===== src/rtl/mul_iter_unit.sv =====
// Iterative radix-2 shift-add multiplier for the RV32M MUL/MULH/MULHSU/MULHU ops.
// Fixed latency: muldone rises XLEN+1 edges after the accepting edge.
module mul_iter_unit #(
    parameter int XLEN = 32
) (
    input  logic            clk,
    input  logic            rst,
    input  logic            mulstart,
    input  logic [1:0]      mulctl,
    input  logic [XLEN-1:0] rs1,
    input  logic [XLEN-1:0] rs2,
    output logic [XLEN-1:0] mulres,
    output logic            muldone,
    output logic            mulbusy
);

    localparam int CW = $clog2(XLEN);

    typedef enum logic [1:0] {
        IDLE = 2'd0,
        CALC = 2'd1,
        FIX  = 2'd2,
        DONE = 2'd3
    } state_t;

    state_t            state;
    state_t            state_nxt;
    logic [CW-1:0]     cnt;
    logic [1:0]        ctl_q;
    logic [XLEN-1:0]   a_q;
    logic [XLEN-1:0]   b_q;
    logic [2*XLEN-1:0] acc;

    logic              accept;
    logic              neg_a;
    logic              neg_b;
    logic [XLEN-1:0]   a_mag;
    logic [XLEN-1:0]   b_mag;
    logic [XLEN-1:0]   addend;
    logic [XLEN:0]     sum;
    logic [2*XLEN-1:0] prod;

    assign accept = mulstart && ((state == IDLE) || (state == DONE));

    // rs1 is signed for MULH/MULHSU, rs2 only for MULH; 0x80..0 keeps its bits as a magnitude.
    assign neg_a  = ((ctl_q == 2'b01) || (ctl_q == 2'b10)) && a_q[XLEN-1];
    assign neg_b  = (ctl_q == 2'b01) && b_q[XLEN-1];
    assign a_mag  = neg_a ? -a_q : a_q;
    assign b_mag  = neg_b ? -b_q : b_q;

    // LSB-first multiplier bit; the upper half absorbs the addend, then the whole pair shifts right.
    assign addend = b_mag[cnt] ? a_mag : '0;
    assign sum    = {1'b0, acc[2*XLEN-1:XLEN]} + {1'b0, addend};
    assign prod   = (neg_a ^ neg_b) ? -acc : acc;

    always_ff @(posedge clk or posedge rst) begin
        if (rst) state <= IDLE;
        else     state <= state_nxt;
    end

    always_comb begin
        // NOTE: default assignment first so every path drives state_nxt and no latch is inferred.
        state_nxt = state;
        case (state)
            IDLE: if (accept) state_nxt = CALC;
            CALC: if (cnt == CW'(XLEN - 1)) state_nxt = FIX;
            FIX:  state_nxt = DONE;
            DONE: state_nxt = accept ? CALC : IDLE;
            default: state_nxt = IDLE;
        endcase
    end

    always_comb begin
        muldone = (state == DONE);
    end

    always_ff @(posedge clk or posedge rst) begin
        if (rst) begin
            cnt     <= '0;
            ctl_q   <= '0;
            a_q     <= '0;
            b_q     <= '0;
            acc     <= '0;
            mulres  <= '0;
            mulbusy <= 1'b0;
        end else begin
            // NOTE: non-blocking assignments so every register here samples pre-edge values.
            mulbusy <= (state == CALC);
            if (accept) begin
                ctl_q <= mulctl;
                a_q   <= rs1;
                b_q   <= rs2;
                acc   <= '0;
                cnt   <= '0;
            end else if (state == CALC) begin
                acc <= {sum, acc[XLEN-1:1]};
                cnt <= cnt + CW'(1);
            end
            if (state == FIX) begin
                mulres <= (ctl_q == 2'b00) ? prod[XLEN-1:0] : prod[2*XLEN-1:XLEN];
            end
        end
    end

endmodule


===== config.mk =====
export PLATFORM = asap7
export DESIGN_NAME = mul_iter_unit
export DESIGN_NICKNAME = d
export VERILOG_FILES = /design/src/rtl/mul_iter_unit.sv
export SDC_FILE = /design/constraint.sdc
export NUM_CORES = 1
export LEC_CHECK = 0
export CAP_MARGIN = 20
export CORE_MARGIN = 1.5
export CORE_UTILIZATION = 30
export CORNER = TC
export CTS_CLUSTER_DIAMETER = 30
export CTS_CLUSTER_SIZE = 16
export DETAILED_ROUTE_END_ITERATION = 10
export DONT_BUFFER_PORTS = 1
export GPL_ROUTABILITY_DRIVEN = 0
export MAX_ROUTING_LAYER = M5
export SYNTH_ARGS = -nofsm -noshare
export SYNTH_HDL_FRONTEND = slang
export SYNTH_SLANG_ARGS = --single-unit

===== constraint.sdc =====
# times in ps, capacitances in fF
create_clock -name clk -period 1610 [get_ports clk]
set_input_delay 322 -clock clk [delete_from_list [all_inputs] [get_ports clk]]
set_output_delay 322 -clock clk [all_outputs]
set_load 1 [all_outputs]

==> impl_metrics.py, run 1 <==
metrics = {
    "outcome": {
        "outcome": "complete, no violations",
    },
    "worst_setup_path": {
        "critical_path.max_stage_delay_ps": 140,
        "required_ps": 1678,
        "path_class": "flop to flop",
        "cp.arrival_ps": 1024,
        "cp_max_fo": 54,
        "cp_slowest_cell": "DFFASRHQNx1",
        "crit_top_cell": "OA211x2",
        "crit_path_start_kind": "flop",
        "cp_cell_sequence": "INVx1, OA21x2, OR3x1, OA211x2, AO21x1, OA31x2, NAND2x2, AND2x4, NOR2x1, FAx1, INVx1, OA211x2, INVx1, NAND2x1, AOI22x1, OA21x2, OA211x2, OA211x2, XNOR2x1, AO32x1",
        "end_kind": "flop",
    },
    "global_routing": {
        "grt_first_pass_wirelength_mm": 8.79,
        "m3_usage": 0.145,
        "grt_pass1_vias": 14886,
        "grt_max_degree": 106,
        "gr-usage-all-layers": 0.0977,
        "grtUsagem4": 0.0213,
        "grt-busiest-layer": "M2",
        "grt_overflow_total": 0,
        "grtUsagem2": 0.181,
    },
    "logic_synthesis": {
        "async_flop_share": 1.00,
        "syn_inst": 1744,
        "synth_top_area_cell": "DFFASRHQNx1",
        "synth-seq-area-share": 0.284,
        "synth_area_leaders": "DFFASRHQNx1, XNOR2x2, AO21x1, OA21x2, NAND2x1",
        "synth_area_um2": 227,
        "synth_area_per_cell_um2": 0.130,
        "synth-simple-area-share": 0.253,
        "synth_comb_area_leader": "compound AO/OA/AOI/OAI gates",
        "synth_compound_area_frac": 0.283,
        "ys_types": 48,
        "synth_most_common_cell": "DFFASRHQNx1",
        "synthAdderAreaFrac": 0.0154,
        "ys_warn_count": 1,
        "synth_top_area_share": 0.284,
        "synth_seq_cells": 170,
        "synthFlopType": "DFFASRHQNx1",
        "synth-xor-area-share": 0.0996,
        "synthTopCellsByCount": "DFFASRHQNx1, AO21x1, BUFx2",
    },
    "layout": {
        "final_layout_size_suffix_gt1_frac": 0.319,
        "syn_to_final_growth_pct": 6.14,
        "stdcell_area_um2": 241,
        "fillers": 3440,
        "num_antenna_cells": 0,
        "fin_nets": 1889,
    },
    "sta": {
        "setup_viol": 0,
        "tightest_slew_ps": 303,
        "hold_viol": 0,
        "fin_worst_skew_ps": 17.1,
        "final.min_clock_period_ps": 956,
        "fin_crit_sh": 0.594,
        "finalMaxSlewViolations": 0,
        "slew_headroom": 0.0522,
        "setup-tns-final_ps": 0,
        "fmax_mhz": 1050,
        "rsz0062_at_grt": "false",
    },
    "die": {
        "fp.dieW_um": 30.5,
        "core_um2": 748,
        "die_area_um2": 929,
        "start_util": 0.303,
        "io_pins": 103,
        "die_height_um": 30.5,
        "fp-row-count": 101,
    },
    "routing": {
        "dr_total_vias": 17227,
        "drtPass1Iterations": 4,
        "ant_nets": 0,
        "drc": 0,
        "wl_mm": 5.95,
        "drt_iter0_markers": 494,
        "post_drt_wl_per_cell_um": 2.85,
        "via_per_inst": 8.26,
    },
    "placed_design": {
        "hpwl_mm": 4.40,
        "portBuffers": 0,
        "dpl_cell_area_um2": 233,
    },
    "clocking": {
        "cts_root_buf": "BUFx8",
        "cts_resized": 0,
        "cts_buffers": 17,
        "cts_setup_buffers": 0,
        "clock_path_buffers": 2,
        "clk_latency_ps": 92,
        "cts_hold_buf": 0,
        "clock-sinks": 170,
        "path_clk_slew_ps": 14,
        "htree_num_levels": 4,
        "tritoncts": "done",
    },
    "worst_hold_path": {
        "hp-class": "flop to flop",
    },
    "run": {
        "drv_cap": 0,
    },
}
state kept, by name, summed over array words and instances (netlist names):
register / flops
mulres: 32
state: 2
ctl_q: 2
cnt: 5
acc: 64
b_q: 32
a_q: 32
mulbusy: 1
path summary, 6_finish.rpt:
kind / from / end / slack, ps / cells past startpoint
min in group asynchronous: rst / mulres[28]$_DFFE_PP0P_ / 244 / 1
hold / removal: mulres[25]$_DFFE_PP0P_ / mulres[25]$_DFFE_PP0P_ / 57 / 1
hold reg to reg: mulres[25]$_DFFE_PP0P_ / mulres[25]$_DFFE_PP0P_ / 57 / 1
setup / recovery: cnt[0]$_DFFE_PP0P_ / acc[61]$_DFFE_PP0P_ / 654 / 20
max in group asynchronous: rst / acc[56]$_DFFE_PP0P_ / 1191 / 2
setup reg to reg: cnt[0]$_DFFE_PP0P_ / acc[61]$_DFFE_PP0P_ / 654 / 20
cells in the final DEF, fill, tap and decap left out, types with 23 or more instances in the layout:
cell	Yosys	final
OR2x2	82	82
AND5x1	27	27
AND2x2	81	81
NAND2x1	107	107
NOR2x1	57	57
DFFASRHQNx1	170	170
AND3x1	94	94
OA211x2	49	49
AOI21x1	42	42
OR3x1	85	85
INVx1	107	105
AO31x2	26	26
OAI21x1	62	62
AO22x1	24	24
TIEHIx1	1	170
AO21x1	168	168
AND4x1	50	50
MAJx2	25	25
XOR2x2	23	23
XNOR2x2	109	109
OA21x2	110	110
layout make-up:
class / instances / area (µm²) / area share
Clock buffer: 18 / 5.48 / 0.0228
Clock inverter: 14 / 2.00 / 0.00830
Inverter: 108 / 4.80 / 0.0199
Multi-Input combinational cell: 1340 / 148 / 0.613
Sequential cell: 170 / 64.4 / 0.268
Tap cell: 253 / 7.38 / 0.0307
Tie cell: 170 / 7.44 / 0.0309
Timing Repair Buffer: 12 / 1.52 / 0.00630
logic make-up (layout without fill, tap and decap cells):
kind of cell / count (synthesis) / count (layout)
compound gates: 552 / 552
xor+xnor: 140 / 140
fa+ha+maj: 26 / 26
buf+inv: 233 / 152
flops: 170 / 170
other cells: 1 / 170
simple gates: 622 / 622
metal layers:
layer | vias up | wire [µm]
M4 | 106 | 564
M2 | 9849 | 2370
M6 | 0 | 0
M7 | - | 0
M5 | 0 | 146
M3 | 1090 | 2860
M1 | 6182 | -
worst max-delay path, delay by kind of cell, from the launching register on:
family	cells	cell delay [ps]
AOI/OAI and AO/OA	10	342
DFF	1	140
buffers and inverters	3	152
xor gates and xnor gates	1	22
adders and majority gates	1	43
and+or+nand+nor	5	217
through the flow:
stage               cells  hold slack [ps]  utilization  worst slack (ps)
finish               2085             57.1        0.322               654
global route         2085             58.0        0.322               631
CTS                  2084             55.7        0.321               662
detailed placement   2052             58.6        0.311               669
global placement     2052             58.2        0.311               693
floorplan            1913             56.0            -               825
Power of run 1 is not shown: default switching activity piles up to over one toggle a cycle in this logic, so the estimate is an artifact.
==> run 2: changes to the inputs <==
Clock period 1610 ps to 880 ps, I/O delays scaled along.
==> run 2 against run 1 <==
Compared with the run above:
- critical path depth stayed put
- sequential share of layout area is 0.097 points lower
- cell area increased by 0.36%
- die area unchanged
- sequential cell count unchanged
- largest cell class unchanged
- count of clock-buffer cells in the layout decreased by 1
- hold slack got worse by 0.094 ps
- final cell count hardly changed
- first-iteration DRC count shrank 14%
- core utilization grew 0.12 points
- register-to-register slack worse by 560 ps
- highest routed layer unchanged
- maximum frequency is 22% higher
==> impl_metrics.py, run 2 (synthesized netlist as in run 1, its figures left out) <==
metrics = {
    "die": {
        "fp-row-count": 101,
        "start_util": 0.303,
        "io_pins": 103,
        "fp.dieW_um": 30.5,
        "core_um2": 748,
        "die_height_um": 30.5,
        "die_area_um2": 929,
    },
    "sta": {
        "setup_viol": 0,
        "fmax_mhz": 1270,
        "tightest_slew_ps": 254,
        "rsz0062_at_grt": "false",
        "final.min_clock_period_ps": 786,
        "slew_headroom": 0.206,
        "setup-tns-final_ps": 0,
        "finalMaxSlewViolations": 0,
        "hold_viol": 0,
        "fin_worst_skew_ps": 14.5,
        "fin_crit_sh": 0.893,
    },
    "global_routing": {
        "grt_first_pass_wirelength_mm": 8.90,
        "grt_overflow_total": 0,
        "grt_max_degree": 114,
        "gr-usage-all-layers": 0.0989,
        "grt_pass1_vias": 15094,
    },
    "worst_setup_path": {
        "rr_endpoint": "acc[57]$_DFFE_PP0P_",
        "r2r_cells": 20,
        "cp_max_fo": 18,
        "crit_path_start_kind": "flop",
        "required_ps": 932,
        "end_kind": "flop",
        "path_class": "flop to flop",
        "rrSetupSlack_ps": 94,
        "cp.arrival_ps": 838,
        "r2r_start": "b_q[0]$_DFFE_PP0P_",
    },
    "layout": {
        "final_layout_size_suffix_gt1_frac": 0.320,
        "syn_to_final_growth_pct": 6.53,
        "layout_common_cells": "DFFASRHQNx1, TIEHIx1, AO21x1",
        "largest-register": "acc",
        "num_antenna_cells": 0,
        "largest_reg_flops": 64,
        "fin_nets": 1892,
    },
    "routing": {
        "drtPass1Iterations": 4,
        "ant_nets": 0,
        "dr_total_vias": 17222,
        "via_per_inst": 8.25,
        "drc": 0,
        "wl_mm": 5.95,
        "drt_iter0_markers": 426,
        "post_drt_wl_per_cell_um": 2.85,
    },
    "clocking": {
        "htree_num_levels": 4,
        "clock-sinks": 170,
        "cts_setup_buffers": 0,
        "cts_hold_buf": 0,
        "cts_resized": 0,
        "tritoncts": "done",
        "clock_path_buffers": 2,
        "clk_latency_ps": 89,
        "path_clk_slew_ps": 15,
        "cts_root_buf": "BUFx8",
        "cts_buffers": 17,
    },
    "placed_design": {
        "portBuffers": 0,
        "hpwl_mm": 4.41,
    },
    "outcome": {
        "outcome": "complete, no violations",
    },
    "worst_hold_path": {
        "hold_end": "mulres[4]$_DFFE_PP0P_",
        "worstHoldPathCells": 1,
        "hp-class": "flop to flop",
        "hold_start": "mulres[4]$_DFFE_PP0P_",
    },
    "run": {
        "drv_cap": 0,
    },
}
==> run 2: cell count changes in the layout (fill, tap and decap cells not counted), sizes merged <==
cell / delta
BUF: +2
CKINVDC: +2
INV: -2
==> run 2: worst max-delay path by stage <==
| stage | from | to | cells after the start |
|---|---|---|---|
| floorplan | ctl_q[1]$_DFFE_PP0P_ | acc[61]$_DFFE_PP0P_ | 25 |
| global placement | b_q[0]$_DFFE_PP0P_ | acc[57]$_DFFE_PP0P_ | 20 |
| detailed placement | ctl_q[1]$_DFFE_PP0P_ | acc[61]$_DFFE_PP0P_ | 21 |
| CTS | b_q[0]$_DFFE_PP0P_ | acc[57]$_DFFE_PP0P_ | 20 |
| global route | b_q[0]$_DFFE_PP0P_ | acc[57]$_DFFE_PP0P_ | 20 |
| finish | b_q[0]$_DFFE_PP0P_ | acc[57]$_DFFE_PP0P_ | 20 |
==> run 2: per-layer routing <==
metal	GRT usage	vias to the layer above	routed length [µm]
M7	-	-	0
M6	-	0	0
M5	0.0190	0	158
M4	0.0210	114	537
M3	0.147	1078	2850
M2	0.184	9844	2410
M1	-	6186	-
==> run 2: layout make-up <==
| class | count | area, µm² |
|---|---|---|
| fillers | 3512 | 507 |
| repair buffers | 15 | 1.84 |
| flip-flops and latches | 170 | 64.4 |
| tie cells | 170 | 7.44 |
| inverters | 108 | 4.80 |
| well taps | 253 | 7.38 |
| multi-input cells | 1340 | 148 |
| clock inverters | 14 | 2.73 |
| clock buffers | 17 | 5.31 |
==> run 2: stage by stage <==
step / std cells / utilization / hold WS [ps] / setup slack [ps] / area (µm²)
after CTS: 2086 / 0.322 / 57.7 / 102 / 241
after floorplan: 1913 / - / 56.0 / 115 / 234
final: 2087 / 0.323 / 57.0 / 94.4 / 241
after global placement: 2055 / 0.311 / 58.2 / 124 / 233
after detailed placement: 2055 / 0.311 / 58.1 / 118 / 233
after global routing: 2087 / 0.323 / 58.6 / 77.7 / 241
==> run 2: critical path, stage by stage (launching register included) <==
cell and delay (ps):
DFFASRHQNx1 75, AND4x2 74, AND4x1 67, NOR3x1 28
OA211x2 37, OR4x1 47, AO22x2 37, OR4x1 45
AND2x4 35, NOR2x1 22, FAx1 31, INVx1 21
OA211x2 33, INVx1 11, NAND2x1 14, AOI22x1 17
OA21x2 40, OA33x2 45, OA211x2 35, XNOR2x1 22
OAI21x1 12
Power of run 2 is left out for the same reason.
==> run 3: changes to the inputs <==
Settings changed: PLACE_DENSITY from default to 0.44.
==> run 3 against run 2 <==
Compared with the run above:
- die area unchanged
- first-iteration DRC count decreased by 3.1%
- maximum frequency decreased by 0.43%
- critical endpoint unchanged
- largest cell class unchanged
- highest routed layer unchanged
==> impl_metrics.py, run 3 (synthesized netlist as in run 1, its figures left out) <==
metrics = {
    "placed_design": {
        "hpwl_mm": 4.70,
        "portBuffers": 0,
        "dpl_cell_area_um2": 233,
    },
    "routing": {
        "post_drt_wl_per_cell_um": 3.07,
        "wl_mm": 6.41,
        "drt-m2-wl_mm": 2.85,
        "drc": 0,
        "dr_wl_m3_mm": 3.09,
        "drtPass1Iterations": 4,
        "drt_iter0_markers": 413,
        "dr_wl_m4_um": 357,
        "via_per_inst": 8.12,
        "ant_nets": 0,
        "dr_total_vias": 16985,
    },
    "global_routing": {
        "grt_pass1_vias": 15075,
        "grt_max_degree": 98,
        "grt_overflow_total": 0,
        "grt_first_pass_wirelength_mm": 9.39,
        "gr-usage-all-layers": 0.107,
    },
    "worst_setup_path": {
        "cp_cell_sequence": "AND4x2, AND4x1, NOR3x1, OA211x2, OR4x1, AO22x2, OR4x1, AND2x4, NOR2x1, FAx1, INVx1, OA211x2, INVx1, NAND2x1, AOI22x1, OA21x2, OA33x2, OA211x2, XNOR2x1, OAI21x1",
        "path_class": "flop to flop",
        "critical_path.max_stage_delay_ps": 75,
        "crit_path_start_kind": "flop",
        "cp_slowest_cell": "DFFASRHQNx1",
        "crit_top_cell": "OA211x2",
        "end_kind": "flop",
        "cp_max_fo": 18,
        "path_delay_family": "simple AND/OR/NAND/NOR gates",
        "cp.buffers_inverters": 2,
        "cp.arrival_ps": 840,
        "required_ps": 931,
    },
    "die": {
        "die_area_um2": 929,
        "start_util": 0.303,
        "core_um2": 748,
        "fp-row-count": 101,
        "io_pins": 103,
        "die_height_um": 30.5,
        "fp.dieW_um": 30.5,
    },
    "worst_hold_path": {
        "hp-class": "flop to flop",
    },
    "sta": {
        "fin_crit_sh": 0.897,
        "slew_headroom": 0.242,
        "fmax_mhz": 1270,
        "final.min_clock_period_ps": 789,
        "fin_worst_skew_ps": 15.9,
        "rsz0062_at_grt": "false",
        "setup_viol": 0,
        "setup-tns-final_ps": 0,
        "hold_viol": 0,
        "tightest_slew_ps": 243,
        "finalMaxSlewViolations": 0,
    },
    "layout": {
        "syn_to_final_growth_pct": 7.00,
        "stdcell_area_um2": 242,
        "largest-register": "acc",
        "final_layout_size_suffix_gt1_frac": 0.322,
        "largest_reg_flops": 64,
        "fin_nets": 1896,
        "fillers": 3628,
        "num_antenna_cells": 0,
        "finish.utilization": 0.324,
        "layout_common_cells": "DFFASRHQNx1, TIEHIx1, AO21x1",
    },
    "clocking": {
        "clock_path_buffers": 2,
        "tritoncts": "done",
        "cts_resized": 0,
        "clk_latency_ps": 90,
        "cts_setup_buffers": 0,
        "path_clk_slew_ps": 16,
        "htree_num_levels": 4,
        "cts_buffers": 17,
        "cts_root_buf": "BUFx8",
        "clock-sinks": 170,
        "cts_hold_buf": 0,
    },
    "run": {
        "drv_cap": 0,
    },
    "outcome": {
        "outcome": "complete, no violations",
    },
}
[run 3: worst paths after layout]
check,from,to,slack [ps],cells after the start
setup / recovery,b_q[0]$_DFFE_PP0P_,acc[57]$_DFFE_PP0P_,91,20
hold / removal,acc[4]$_DFFE_PP0P_,acc[3]$_DFFE_PP0P_,56,1
setup reg to reg,b_q[0]$_DFFE_PP0P_,acc[57]$_DFFE_PP0P_,91,20
hold reg to reg,acc[4]$_DFFE_PP0P_,acc[3]$_DFFE_PP0P_,56,1
max in group asynchronous,rst,a_q[15]$_DFFE_PP0P_,567,3
min in group asynchronous,rst,mulres[1]$_DFFE_PP0P_,96,1
[run 3: cell type report]
cell class | count | area [µm²] | area share
multi-input cells | 1340 | 148 | 0.608
well taps | 253 | 7.38 | 0.0304
flip-flops and latches | 170 | 64.4 | 0.266
clock inverters | 15 | 3.27 | 0.0135
inverters | 108 | 4.80 | 0.0198
repair buffers | 19 | 2.36 | 0.00974
tie cells | 170 | 7.44 | 0.0307
clock buffers | 17 | 5.31 | 0.0219
[run 3: routing by layer]
| metal | up-vias | share of wire | global-route usage |
|---|---|---|---|
| M7 | - | 0 | - |
| M6 | 0 | 0 | - |
| M5 | 0 | 0.019 | 0.0156 |
| M4 | 93 | 0.056 | 0.0181 |
| M3 | 747 | 0.48 | 0.160 |
| M2 | 9952 | 0.44 | 0.204 |
| M1 | 6193 | - | - |
[run 3: stage by stage]
| step | instances | hold slack [ps] | setup WS [ps] |
|---|---|---|---|
| floorplan | 1913 | 56.0 | 115 |
| global placement | 2059 | 58.0 | 116 |
| detailed placement | 2059 | 58.3 | 110 |
| CTS | 2091 | 57.3 | 97.8 |
| global route | 2092 | 58.1 | 76.6 |
| finish | 2092 | 55.8 | 91.0 |
Power of run 3 is left out for the same reason.
